**config.mk**
```make
export PLATFORM = asap7
export DESIGN_NAME = bpu_table_ctrl
export DESIGN_NICKNAME = d
export VERILOG_FILES = /design/src/rtl/bpu_pkg.sv /design/src/rtl/bpu_upd_fifo.sv /design/src/rtl/bpu_table_ctrl.sv
export SDC_FILE = /design/constraint.sdc
export NUM_CORES = 1
export LEC_CHECK = 0
export BUFFER_PORTS_ARGS = -buffer_cell BUFx4_ASAP7_75t_R
export CELL_PAD_IN_SITES_DETAIL_PLACEMENT = 1
export CELL_PAD_IN_SITES_GLOBAL_PLACEMENT = 2
export CORE_ASPECT_RATIO = 0.75
export CORE_UTILIZATION = 31
export CORNER = TC
export CTS_CLUSTER_DIAMETER = 30
export CTS_CLUSTER_SIZE = 25
export DETAILED_ROUTE_END_ITERATION = 7
export PLACE_DENSITY_LB_ADDON = 0.1
export SYNTH_ARGS = -nofsm -noshare
export SYNTH_HDL_FRONTEND = slang
export SYNTH_HIERARCHICAL = 1
export SYNTH_MINIMUM_KEEP_SIZE = 0
export SYNTH_SLANG_ARGS = --single-unit
export TNS_END_PERCENT = 5
```
**constraint.sdc**
```tcl
# times in ps, capacitances in fF
create_clock -name in_Clk -period 304 [get_ports in_Clk]
set_input_delay 30.4 -clock in_Clk [delete_from_list [all_inputs] [get_ports in_Clk]]
set_output_delay 30.4 -clock in_Clk [all_outputs]
set_load 2 [all_outputs]
```
**src/rtl/bpu_pkg.sv**
```systemverilog
// Shared types and saturating-counter helper for the branch-predictor PHT controller.
package bpu_pkg;

  typedef logic [1:0] ctr_t;

  typedef enum logic [1:0] {
    INIT   = 2'd0,
    IDLE   = 2'd1,
    UPD_WR = 2'd2
  } state_t;

  localparam ctr_t CTR_MAX = 2'b11;
  localparam ctr_t CTR_MIN = 2'b00;

  function automatic ctr_t sat_upd(input ctr_t ctr, input logic taken);
    if (taken) return (ctr == CTR_MAX) ? CTR_MAX : ctr + 2'd1;
    else       return (ctr == CTR_MIN) ? CTR_MIN : ctr - 2'd1;
  endfunction

endpackage

```
**src/rtl/bpu_upd_fifo.sv**
```systemverilog
// Update FIFO holding {idx, taken} training requests; DEPTH must be a power of two.
module bpu_upd_fifo #(
  parameter int unsigned IDX_W = 9,
  parameter int unsigned DEPTH = 4
) (
  input  logic             i_clk,
  input  logic             i_rst_n,
  input  logic             i_push,
  input  logic [IDX_W-1:0] i_push_idx,
  input  logic             i_push_taken,
  input  logic             i_pop,
  output logic [IDX_W-1:0] o_head_idx,
  output logic             o_head_taken,
  output logic             o_full,
  output logic             o_empty
);

  localparam int unsigned PTR_W = (DEPTH > 1) ? $clog2(DEPTH) : 1;
  localparam int unsigned CNT_W = PTR_W + 1;

  logic [IDX_W-1:0] r_idx   [DEPTH];
  logic             r_taken [DEPTH];
  logic [PTR_W-1:0] r_wr_ptr;
  logic [PTR_W-1:0] r_rd_ptr;
  logic [CNT_W-1:0] r_count;
  logic             w_push;
  logic             w_pop;

  assign o_full  = (r_count == CNT_W'(DEPTH));
  assign o_empty = (r_count == '0);
  assign w_push  = i_push && !o_full;
  assign w_pop   = i_pop && !o_empty;

  assign o_head_idx   = r_idx[r_rd_ptr];
  assign o_head_taken = r_taken[r_rd_ptr];

  always_ff @(posedge i_clk) begin
    if (w_push) begin
      r_idx[r_wr_ptr]   <= i_push_idx;
      r_taken[r_wr_ptr] <= i_push_taken;
    end
  end

  // Pointers wrap naturally because DEPTH is a power of two.
  always_ff @(posedge i_clk) begin
    if (!i_rst_n) begin
      r_wr_ptr <= '0;
      r_rd_ptr <= '0;
      r_count  <= '0;
    end else begin
      if (w_push) r_wr_ptr <= r_wr_ptr + PTR_W'(1);
      if (w_pop)  r_rd_ptr <= r_rd_ptr + PTR_W'(1);
      case ({w_push, w_pop})
        2'b10:   r_count <= r_count + CNT_W'(1);
        2'b01:   r_count <= r_count - CNT_W'(1);
        default: r_count <= r_count;
      endcase
    end
  end

endmodule

```
**src/rtl/bpu_table_ctrl.sv**
```systemverilog
// PHT port controller: init sweep, lookup/update arbitration and saturating RMW.
// Optional BPU_PERF_CNT_EN adds lookup/update/stall counters (tied to 0 otherwise).
module bpu_table_ctrl
  import bpu_pkg::*;
#(
  parameter int unsigned IDX_W    = 9,
  parameter int unsigned FIFO_D   = 4,
  parameter ctr_t        INIT_VAL = 2'b01
) (
  input  logic             in_Clk,
  input  logic             in_Rst_N,
  input  logic             in_lookup_valid,
  input  logic [IDX_W-1:0] in_lookup_idx,
  output logic             out_lookup_rdy,
  output logic             out_resp_valid,
  output logic [1:0]       out_resp_ctr,
  input  logic             in_upd_valid,
  input  logic [IDX_W-1:0] in_upd_idx,
  input  logic             in_upd_taken,
  output logic             out_upd_rdy,
  output logic             out_tbl_en,
  output logic             out_tbl_we,
  output logic [IDX_W-1:0] out_tbl_addr,
  output logic [1:0]       out_tbl_wdata,
  input  logic [1:0]       in_tbl_rdata,
  output logic             out_init_busy,
  output logic [31:0]      out_perf_lookups,
  output logic [31:0]      out_perf_updates,
  output logic [31:0]      out_perf_stalls
);

  state_t           r_state;
  logic [IDX_W-1:0] r_ptr;
  logic             r_init_busy;
  logic             r_resp_valid;
  ctr_t             r_resp_hold;

  logic             w_fifo_full;
  logic             w_fifo_empty;
  logic [IDX_W-1:0] w_head_idx;
  logic             w_head_taken;
  logic             w_accept;
  logic             w_en;
  logic             w_we;
  logic [IDX_W-1:0] w_addr;
  ctr_t             w_wdata;

  bpu_upd_fifo #(
    .IDX_W (IDX_W),
    .DEPTH (FIFO_D)
  ) u_fifo (
    .i_clk        (in_Clk),
    .i_rst_n      (in_Rst_N),
    .i_push       (in_upd_valid),
    .i_push_idx   (in_upd_idx),
    .i_push_taken (in_upd_taken),
    .i_pop        (r_state == UPD_WR),
    .o_head_idx   (w_head_idx),
    .o_head_taken (w_head_taken),
    .o_full       (w_fifo_full),
    .o_empty      (w_fifo_empty)
  );

  assign w_accept       = in_Rst_N && (r_state == IDLE) && !w_fifo_full && in_lookup_valid;
  assign out_lookup_rdy = w_accept;
  assign out_upd_rdy    = !w_fifo_full;
  assign out_resp_valid = r_resp_valid;
  assign out_init_busy  = r_init_busy;
  // Read data only exists in the response cycle, so it is passed through then and held after.
  assign out_resp_ctr   = r_resp_valid ? in_tbl_rdata : r_resp_hold;

  always_comb begin
    w_en    = 1'b0;
    w_we    = 1'b0;
    w_addr  = '0;
    w_wdata = '0;
    case (r_state)
      INIT: begin
        w_en    = 1'b1;
        w_we    = 1'b1;
        w_addr  = r_ptr;
        w_wdata = INIT_VAL;
      end
      IDLE: begin
        if (w_fifo_full) begin
          w_en   = 1'b1;
          w_addr = w_head_idx;
        end else if (in_lookup_valid) begin
          w_en   = 1'b1;
          w_addr = in_lookup_idx;
        end else if (!w_fifo_empty) begin
          w_en   = 1'b1;
          w_addr = w_head_idx;
        end
      end
      UPD_WR: begin
        w_en    = 1'b1;
        w_we    = 1'b1;
        w_addr  = w_head_idx;
        w_wdata = sat_upd(in_tbl_rdata, w_head_taken);
      end
      default: ;
    endcase
  end

  assign out_tbl_en    = in_Rst_N && w_en;
  assign out_tbl_we    = in_Rst_N && w_we;
  assign out_tbl_addr  = w_addr;
  assign out_tbl_wdata = w_wdata;

  always_ff @(posedge in_Clk) begin
    if (!in_Rst_N) begin
      r_state      <= INIT;
      r_ptr        <= '0;
      r_init_busy  <= 1'b1;
      r_resp_valid <= 1'b0;
      r_resp_hold  <= '0;
    end else begin
      r_resp_valid <= w_accept;
      if (r_resp_valid) r_resp_hold <= in_tbl_rdata;
      case (r_state)
        INIT: begin
          r_ptr <= r_ptr + IDX_W'(1);
          if (r_ptr == '1) begin
            r_state     <= IDLE;
            r_init_busy <= 1'b0;
          end
        end
        IDLE: begin
          if (w_fifo_full || (!in_lookup_valid && !w_fifo_empty)) r_state <= UPD_WR;
        end
        UPD_WR:  r_state <= IDLE;
        default: r_state <= INIT;
      endcase
    end
  end

`ifdef BPU_PERF_CNT_EN
  logic [31:0] r_perf_lookups;
  logic [31:0] r_perf_updates;
  logic [31:0] r_perf_stalls;

  always_ff @(posedge in_Clk) begin
    if (!in_Rst_N) begin
      r_perf_lookups <= '0;
      r_perf_updates <= '0;
      r_perf_stalls  <= '0;
    end else begin
      if (w_accept)                                            r_perf_lookups <= r_perf_lookups + 32'd1;
      if (r_state == UPD_WR)                                   r_perf_updates <= r_perf_updates + 32'd1;
      if (in_lookup_valid && !w_accept && (r_state != INIT))   r_perf_stalls  <= r_perf_stalls + 32'd1;
    end
  end

  assign out_perf_lookups = r_perf_lookups;
  assign out_perf_updates = r_perf_updates;
  assign out_perf_stalls  = r_perf_stalls;
`else
  assign out_perf_lookups = '0;
  assign out_perf_updates = '0;
  assign out_perf_stalls  = '0;
`endif

endmodule

```
==> results.tsv, run 1 <==
stage	metric	value	unit
die	initial core utilization	0.319	
pwr	Pwr Density	12400	mW/mm^2
clocking	CTS Root Cell	BUFx4	
global_routing	GRT Overall Usage	0.0651	
timing	worst-margin pin slew	109	ps
route	final WL	1.20	mm
clocking	TritonCTS clock tree	done	
logic_synthesis	synth unique cells	35	
final_layout	Final Core Density	0.356	
final_layout	# diodes	0	
worst_setup_path	worst path cell trace	BUFx10 -> NAND2x2 -> OA211x2 -> AO21x2 -> MAJx2 -> OA21x2 -> BUFx4	
logic_synthesis	syn_area_per_cell	0.114	um^2
logic_synthesis	Synth Flop Type	DFFHQNx1	
route	First DRT Iteration DRCs	56	
route	routed len/inst	1.96	um
die	Die ar.	230	um^2
worst_setup_path	Critical R2R Launch	u_fifo/r_count[1]$_SDFFE_PN0P_	
worst_setup_path	r2r setup slk	40	ps
final_layout	Area growth syn-to-layout	11.3	%
die	Std-Cell Rows	41	
route	DRC Markers	0	
global_routing	vias in the first global route	3645	
logic_synthesis	number of synthesized register bits	64	
clocking	worst-skew pair later-pin latency	62	ps
worst_setup_path	Crit. End Element	primary output	
global_routing	total grt overflow	0	
pwr	Peak VDD IR	3.80	mV
route	via count	3687	
min_path	worst hold start	in_Rst_N	
min_path	Hold EP	out_init_busy$_SDFFE_PN1P_	
final_layout	share of layout cells above drive strength 1	0.314	
final_layout	commonest non-fill, non-tap cell in the layout	TIELOx1	
die	# IOs	140	
logic_synthesis	Syn Inst Count	469	
pwr	Int Power	528	uW
timing	Setup WS post-layout	-43.3	ps
pwr	Sw Pwr	211	uW
place	Detailed Place HPWL	901	um
run_status	failing checks	negative setup slack	
pwr	Leak	52.3	nW
worst_setup_path	Slowest cell on crit path	DFFHQNx1	
worst_setup_path	R2R Path End	u_fifo/r_idx[2][5]$_DFFE_PP_	
clocking	CTS Buf Count	9	
timing	f_max	2880	MHz
pwr	Sequential Power Share	0.512	
timing	Period minus WS final	347	ps
pwr	sw frac	0.285	
logic_synthesis	Synth Cell Area	53.5	um^2
global_routing	largest net degree at the start of global routing	31	
place	placed insts	584	
flow_run	number of max-cap violations	0	
worst_setup_path	launching element type of the critical path	flip-flop	
timing	fin crit share	1.14	
timing	Final Slew Violations	0	
final_layout	Non-Filler Instances	614	
logic_synthesis	Post-synth ARST share	0	
clocking	CTS sink count	64	
clocking	Reg clk slew, reported paths	20	ps
min_path	WHS Path Cells	2	
final_layout	most frequent cells in the layout	TIELOx1, DFFHQNx1, INVx1, BUFx4, AO21x1	
route	via/cell ratio	6.00	
worst_setup_path	Crit path largest cell delay	55	ps
route	drt pass-1 iters	4	
logic_synthesis	Seq/Total Area, Yosys	0.349	
worst_setup_path	CP Class	reg2out	
pwr	share of total power in the clock network	0.218	
timing	# setup viols final	12	
die	Core ar.	167	um^2
global_routing	first-pass GRT wire length	1.85	mm
place	RD Place Congestion	0.536	
worst_setup_path	CP arrival	317	ps
final_layout	Net count, final	552	
route	Routed Antenna Nets	0	
pwr	Logic pwr share	0.270	
run_status	status	finished, violations left	
die	die width	17.2	um
clocking	htree depth	3	
timing	final hold violations	0	
worst_setup_path	CP Max Fanout	30	
worst_setup_path	CP required	274	ps
logic_synthesis	synth warn	33	
clocking	clk buf depth	2	
timing	RSZ-0062 raised after global routing	yes	
timing	Worst slew margin	0.660	
min_path	worst min-delay path class	in2reg	
die	die height	13.4	um
worst_setup_path	R2R depth	6	
final_layout	fillers	1059	
timing	Final Skew	3.14	ps
place	I/O Buffers	43	
-- logic make-up after synthesis --
group,synth area share
adders and majority gates,0.00491
and+or+nand+nor,0.212
DFF,0.349
xor gates and xnor gates,0.0188
other,0.000818
AOI/OAI and AO/OA,0.205
buffers and inverters,0.210
-- cells in the mapped netlist (3+ instances only) --
cell type / count / share of area
BUFx2: 107 / 0.15
OAI21x1: 6 / 0.013
AO21x1: 43 / 0.070
BUFx6f: 4 / 0.011
INVx1: 52 / 0.043
OA211x2: 15 / 0.033
OA21x2: 23 / 0.044
AND2x4: 3 / 0.0082
OR2x2: 4 / 0.0065
AO222x2: 9 / 0.029
NAND2x1: 41 / 0.067
XNOR2x2: 3 / 0.0090
OR3x1: 5 / 0.0082
NOR2x1: 16 / 0.026
AND2x2: 11 / 0.018
DFFHQNx1: 64 / 0.35
AOI21x1: 3 / 0.0065
OR4x1: 3 / 0.0057
AND3x1: 32 / 0.052
BUFx3: 5 / 0.0082
-- power groups by stage --
stage | logic (mW) | registers (mW) | clock network [mW]
3_3_place_gp | 0.194 | 0.389 | 0
5_1_grt | 0.214 | 0.383 | 0.174
4_1_cts | 0.200 | 0.379 | 0.167
2_1_floorplan | 0.189 | 0.385 | 0
6_report | 0.200 | 0.379 | 0.161
3_5_place_dp | 0.194 | 0.389 | 0
-- stage by stage --
stage	setup TNS [ps]	instance area, um^2	power, mW	worst slack, ps	hold WS [ps]
floorplan	0	57.6	0.574	35.9	32.3
global placement	0	56.7	0.583	19.1	52.1
detailed placement	0	56.7	0.584	12.3	53.1
CTS	-467	59.3	0.746	-43.5	4.76
global route	-589	59.5	0.771	-54.5	6.76
finish	-434	59.5	0.740	-43.3	8.61
-- critical path, delay by kind of cell (launching register included) --
kind	cells	cell delay (ps)
fa+ha+maj	1	28
compound gates	3	89
flops	1	55
buf+inv	2	58
simple gates	1	11
-- sequential cells by signal, summed over array words and instances (netlist names), named ones only --
name,count
r_ptr,9
u_fifo/r_wr_ptr,2
u_fifo/r_rd_ptr,2
u_fifo/r_count,3
r_resp_hold,2
r_state,2
out_init_busy,1
u_fifo/r_taken,4
u_fifo/r_idx,36
out_resp_valid,1
-- area by class of cell --
| cell class | count | area (um^2) | share of cell area |
|---|---|---|---|
| Clock buffer | 16 | 1.47 | 0.0247 |
| Tie cell | 96 | 4.20 | 0.0705 |
| Inverter | 54 | 2.41 | 0.0404 |
| Multi-Input combinational cell | 235 | 23.7 | 0.398 |
| Timing Repair Buffer | 67 | 6.68 | 0.112 |
| Tap cell | 82 | 2.39 | 0.0402 |
| Sequential cell | 64 | 18.7 | 0.313 |
-- timing repair --
action	in CTS	in global routing
resized for setup	2	5
hold endpoints to repair	19	0
setup buffers	3	0
setup endpoints to repair	12	12
hold buffers	10	0
gates cloned	1	0
pin swaps	2	0
-- how the worst max path moves through the flow --
stage,from,end,cells past startpoint
finish,flip-flop,out_tbl_wdata[0],7
global route,u_fifo/r_count[0]$_SDFFE_PN0P_,out_tbl_addr[4],6
CTS,flip-flop,out_tbl_addr[3],6
detailed placement,u_fifo/r_count[0]$_SDFFE_PN0P_,out_tbl_addr[3],7
global placement,u_fifo/r_count[0]$_SDFFE_PN0P_,out_tbl_addr[3],7
floorplan,u_fifo/r_count[0]$_SDFFE_PN0P_,out_tbl_addr[0],6
-- metal layers --
layer | routed length, um | track usage
M6 | 0 | 0
M3 | 498 | 0.112
M5 | 64 | 0.0254
M7 | 0 | 0
M2 | 538 | 0.153
M4 | 101 | 0.0321
No activity file was read; power rests on OpenSTA's default activity.
==> run 2, diff against run 1 <==
==> constraint.sdc (replaced) <==
# times in ps, capacitances in fF
create_clock -name in_Clk -period 304 [get_ports in_Clk]
set_input_delay 91.2 -clock in_Clk [delete_from_list [all_inputs] [get_ports in_Clk]]
set_output_delay 91.2 -clock in_Clk [all_outputs]
set_load 2 [all_outputs]
==> run 2 against run 1 <==
Against the previous run:
- the run still ends with negative setup slack unresolved
- worst setup slack lost 55 ps
- clock power increased by 16%
- hold slack better by 43 ps
- core utilization rose by 1.0 points
- register-to-register slack gained 25 ps
- critical path depth is 2 lower
- first-iteration DRC count grew 29%
- clock-buffer cell count is 1 lower
- critical endpoint is now out_tbl_addr[2]
==> results.tsv, run 2 (synthesis gave the netlist of run 1 again) <==
stage	metric	value	unit
die	Core ar.	167	um^2
final_layout	most frequent cells in the layout	TIELOx1, DFFHQNx1, INVx1, AO21x1, BUFx4	
final_layout	biggest regs	u_fifo/r_idx: 36 flops, r_ptr: 9 flops, u_fifo/r_taken: 4 flops	
timing	fin crit share	1.32	
route	DRC Markers	0	
clocking	clk buf depth	2	
final_layout	Largest register FFs	36	
place	I/O Buffers	43	
final_layout	Biggest register	u_fifo/r_idx	
global_routing	total grt overflow	0	
route	Routed Antenna Nets	0	
route	final WL	1.20	mm
route	routed len/inst	1.94	um
timing	# setup viols final	14	
run_status	status	finished, violations left	
place	RD Place Congestion	0.522	
die	Die ar.	230	um^2
worst_setup_path	CP arrival	311	ps
worst_setup_path	launching element type of the critical path	flip-flop	
clocking	htree depth	3	
die	# IOs	140	
timing	Period minus WS final	403	ps
timing	Final Skew	3.83	ps
clocking	Setup Fix Bufs, Post-CTS	0	
final_layout	Area growth syn-to-layout	14.5	%
worst_setup_path	CP Class	reg2out	
clocking	CTS Buf Count	9	
final_layout	commonest non-fill, non-tap cell in the layout	TIELOx1	
clocking	Reg clk slew, reported paths	21	ps
die	die width	17.2	um
clocking	worst-skew pair later-pin latency	63	ps
pwr	Leak	57.3	nW
worst_setup_path	CP required	213	ps
route	Max Used Layer	M5	
timing	final hold slack	52.1	ps
worst_setup_path	worst path cell trace	BUFx4f -> OA211x2 -> AO21x1 -> AO222x2 -> BUFx4	
place	Detailed Place HPWL	921	um
die	initial core utilization	0.319	
route	via/cell ratio	5.86	
die	Std-Cell Rows	41	
route	drt pass-1 iters	4	
timing	Final Slew Violations	0	
route	via count	3647	
pwr	Pwr Density	12500	mW/mm^2
route	M3 WL	472	um
global_routing	vias in the first global route	3659	
timing	f_max	2480	MHz
route	M2 Wirelength	575	um
timing	final hold violations	0	
worst_setup_path	Crit. End Element	primary output	
worst_setup_path	Crit path largest cell delay	79	ps
final_layout	share of layout cells above drive strength 1	0.326	
global_routing	GRT Overall Usage	0.0657	
worst_setup_path	Top Family by Delay on Critical Path	compound AO/OA/AOI/OAI gates	
route	WL M4	96	um
worst_setup_path	CP Max Fanout	11	
timing	worst-margin pin slew	105	ps
pwr	Peak VDD IR	3.88	mV
clocking	CTS Root Cell	BUFx4	
pwr	Final Total Pwr	765	uW
clocking	TritonCTS clock tree	done	
min_path	worst min-delay path class	reg2reg	
clocking	hold_buf cts	0	
clocking	CTS sink count	64	
timing	Setup WS post-layout	-98.5	ps
worst_setup_path	r2r setup slk	65	ps
final_layout	Net count, final	560	
worst_setup_path	CP Buf/Inv Count	2	
route	First DRT Iteration DRCs	72	
run_status	failing checks	negative setup slack	
global_routing	first-pass GRT wire length	1.87	mm
final_layout	# diodes	0	
timing	RSZ-0062 raised after global routing	yes	
worst_setup_path	Slowest cell on crit path	DFFHQNx2	
die	die height	13.4	um
flow_run	number of max-cap violations	0	
global_routing	largest net degree at the start of global routing	22	
timing	Worst slew margin	0.671	
## run 2: cell count changes in the layout (fill, tap and decap cells not counted), moves of 8 or more
cell | before | now
BUFx2 | 16 | 1
BUFx4f | 1 | 9
BUFx6f | 1 | 15
BUFx3 | 12 | 23
BUFx4 | 51 | 42
## run 2: path summary, 6_finish.rpt
| path | startpoint | end | depth (start not counted) |
|---|---|---|---|
| max reg2reg | u_fifo/r_count[1]$_SDFFE_PN0P_ | u_fifo/r_idx[3][1]$_DFFE_PP_ | 5 |
| max | flip-flop | out_tbl_addr[2] | 5 |
| min reg2reg | out_init_busy$_SDFFE_PN1P_ | out_init_busy$_SDFFE_PN1P_ | 1 |
| min | out_init_busy$_SDFFE_PN1P_ | out_init_busy$_SDFFE_PN1P_ | 1 |
## run 2: area by class of cell
class	instances	area [um^2]
fill	1077	106
multi-input combinational	234	23.6
sequential	64	18.7
timing repair buffer	76	8.15
tie	96	4.20
inverter	54	2.43
tap	82	2.39
clock buffer	15	1.66
clock inverter	1	0.0729
## run 2: where the power goes
group / switching, mW / internal (mW) / total (mW)
combinational: 0.0933 / 0.108 / 0.201
clock: 0.0912 / 0.0950 / 0.186
sequential: 0.0339 / 0.343 / 0.377
total: 0.218 / 0.546 / 0.765
## run 2: timing repair
| item | 4_1_cts | 5_1_grt |
|---|---|---|
| setup endpoints to repair | 16 | 15 |
| pin swaps | 12 | 3 |
| hold endpoints to repair | 0 | 0 |
| cloned | 3 | 0 |
| resized for setup | 26 | 5 |
## run 2: layer usage
layer	track usage	vias up
M1	-	1474
M2	0.163	1904
M3	0.105	192
M4	0.0338	77
M5	0.0241	0
M6	0	0
M7	0	-
## run 2: metrics by stage
step / instances / instance area [um^2] / setup TNS [ps] / setup WS [ps] / util
floorplan: 564 / 57.7 / -177 / -17.2 / -
global placement: 603 / 58.6 / -296 / -28.9 / 0.350
detailed placement: 603 / 58.6 / -302 / -29.4 / 0.350
CTS: 622 / 61.1 / -1204 / -101 / 0.365
global route: 622 / 61.2 / -1328 / -111 / 0.366
finish: 622 / 61.2 / -1151 / -98.5 / 0.366
==> run 3, diff against run 2 <==
- BUFFER_PORTS_ARGS: -buffer_cell BUFx4_ASAP7_75t_R -> -buffer_cell BUFx3_ASAP7_75t_R
- CAP_MARGIN: default -> 20
==> run 3 against run 2 <==
Against the previous run:
- the run still ends with negative setup slack unresolved
- clock skew increased by 0.068 ps
- critical path type unchanged
- wire length shrank 3.2%
- largest power group unchanged
- flip-flop and latch count is the same
- final cell count decreased by 0.48%
- die area did not move
- worst setup slack improved by 7.7 ps
==> results.tsv, run 3 (synthesis gave the netlist of run 1 again) <==
stage	metric	value	unit
timing	final hold slack	47.3	ps
clocking	CTS Root Cell	BUFx4	
worst_setup_path	launching element type of the critical path	flip-flop	
timing	Setup WS post-layout	-90.9	ps
timing	RSZ-0062 raised after global routing	yes	
pwr	Leak	55.0	nW
worst_setup_path	Slowest cell on crit path	DFFHQNx1	
worst_setup_path	Top Family by Delay on Critical Path	compound AO/OA/AOI/OAI gates	
timing	Final Skew	3.90	ps
global_routing	vias in the first global route	3557	
clocking	CTS Buf Count	9	
global_routing	total grt overflow	0	
route	via count	3648	
global_routing	largest net degree at the start of global routing	22	
final_layout	FF+latch area	18.7	um^2
timing	Final Slew Violations	0	
die	initial core utilization	0.319	
clocking	Reg clk slew, reported paths	22	ps
worst_setup_path	R2R depth	5	
place	post-place setup slack	-23.5	ps
pwr	Pwr Density	12800	mW/mm^2
clocking	TritonCTS clock tree	done	
worst_setup_path	R2R Path End	u_fifo/r_idx[3][8]$_DFFE_PP_	
die	# IOs	140	
clocking	htree depth	3	
clocking	clk buf depth	2	
route	routed len/inst	1.88	um
timing	setup TNS	-1043	ps
worst_setup_path	CP Class	reg2out	
place	I/O Buffers	43	
timing	Period minus WS final	395	ps
worst_setup_path	r2r setup slk	65	ps
timing	fin crit share	1.30	
worst_setup_path	Critical R2R Launch	u_fifo/r_count[1]$_SDFFE_PN0P_	
worst_setup_path	CP required	213	ps
final_layout	area of the multi-input gates	23.6	um^2
worst_setup_path	cell mode on critical path	BUFx3	
worst_setup_path	CP Buf/Inv Count	3	
timing	worst-margin pin slew	106	ps
worst_setup_path	CP Max Fanout	20	
die	die height	13.4	um
die	Core ar.	167	um^2
clocking	worst-skew pair later-pin latency	63	ps
timing	# setup viols final	14	
die	Std-Cell Rows	41	
clocking	CTS sink count	64	
min_path	worst hold start	in_lookup_valid	
final_layout	Largest register FFs	36	
global_routing	GRT Overall Usage	0.0631	
route	via/cell ratio	5.89	
route	DRC Markers	0	
route	Routed Antenna Nets	0	
timing	final hold violations	0	
place	Detailed Place HPWL	933	um
final_layout	Net count, final	558	
final_layout	biggest regs	u_fifo/r_idx: 36 flops, r_ptr: 9 flops, u_fifo/r_taken: 4 flops	
final_layout	# diodes	0	
route	First DRT Iteration DRCs	50	
run_status	status	finished, violations left	
run_status	failing checks	negative setup slack	
final_layout	Biggest register	u_fifo/r_idx	
die	Die ar.	230	um^2
worst_setup_path	Crit. End Element	primary output	
final_layout	most frequent cells in the layout	TIELOx1, BUFx3, DFFHQNx1, INVx1, AO21x1	
final_layout	share of layout cells above drive strength 1	0.320	
timing	Worst slew margin	0.669	
global_routing	first-pass GRT wire length	1.81	mm
min_path	Hold EP	out_resp_valid$_SDFF_PN0_	
route	final WL	1.17	mm
pwr	Peak VDD IR	4.00	mV
timing	f_max	2530	MHz
worst_setup_path	Crit path largest cell delay	67	ps
final_layout	fillers	1077	
place	RD Place Congestion	0.531	
route	drt pass-1 iters	3	
final_layout	commonest non-fill, non-tap cell in the layout	TIELOx1	
flow_run	number of max-cap violations	0	
min_path	worst min-delay path class	in2reg	
min_path	WHS Path Cells	2	
worst_setup_path	worst path cell trace	BUFx6f -> BUFx3 -> NAND2x1 -> OA21x2 -> AO21x1 -> AO222x2 -> BUFx3	
worst_setup_path	CP arrival	304	ps
final_layout	Area growth syn-to-layout	12.4	%
die	die width	17.2	um
[run 3: changes by cell type in the layout (fill, tap and decap cells not counted), moves of 2 or more]
cell	delta
BUFx3	+41
BUFx6f	-6
BUFx4f	-8
BUFx4	-33
BUFx10	+2
[run 3: final cells by class]
cell class / count / share of cell area
multi-input combinational: 234 / 0.393
sequential: 64 / 0.311
timing repair buffer: 74 / 0.116
tie: 96 / 0.0699
inverter: 54 / 0.0405
tap: 82 / 0.0398
clock buffer: 14 / 0.0286
clock inverter: 1 / 0.00121
[run 3: worst max path at each step]
| stage | endpoint | depth (start not counted) | start |
|---|---|---|---|
| after CTS | out_tbl_addr[5] | 7 | flip-flop |
| after global placement | out_tbl_wdata[0] | 7 | flip-flop |
| after detailed placement | out_tbl_wdata[0] | 7 | flip-flop |
| after floorplan | out_tbl_addr[0] | 6 | u_fifo/r_count[0]$_SDFFE_PN0P_ |
| after global routing | out_tbl_addr[5] | 6 | flip-flop |
| final | out_tbl_addr[5] | 7 | flip-flop |
[run 3: worst register-to-register path, delay by kind of cell, from the launching register on]
kind                   cells  stage delay (ps)
DFF                        1               59
AOI/OAI and AO/OA          2               97
buffers and inverters      1               28
and+or+nand+nor            2               50
[run 3: timing repair]
| action | CTS | global route |
|---|---|---|
| setup buffers | 1 | 0 |
| gates resized for setup | 5 | 2 |
| pin swaps | 4 | 1 |
| gates cloned | 1 | 0 |
| hold buffers | 0 | 0 |
| endpoints found under the setup margin | 14 | 16 |
[run 3: per-layer routing]
| metal | global-route usage | wire (um) |
|---|---|---|
| M5 | 0.0247 | 62 |
| M4 | 0.0326 | 98 |
| M3 | 0.0999 | 452 |
| M2 | 0.156 | 553 |
| M7 | 0 | 0 |
| M6 | 0 | 0 |
[run 3: through the flow]
stage	power, mW	instances	instance area, um^2	util
floorplan	0.574	564	57.7	-
global placement	0.586	602	57.8	0.345
detailed placement	0.587	602	57.8	0.345
CTS	0.777	619	60.0	0.359
global route	0.800	619	60.1	0.359
finish	0.770	619	60.1	0.359
[run 3: power breakdown]
part | switching [mW] | internal (mW) | total (mW)
Combinational | 0.0935 | 0.105 | 0.198
Sequential | 0.0341 | 0.344 | 0.378
Clock | 0.0892 | 0.105 | 0.194
Total | 0.217 | 0.553 | 0.770
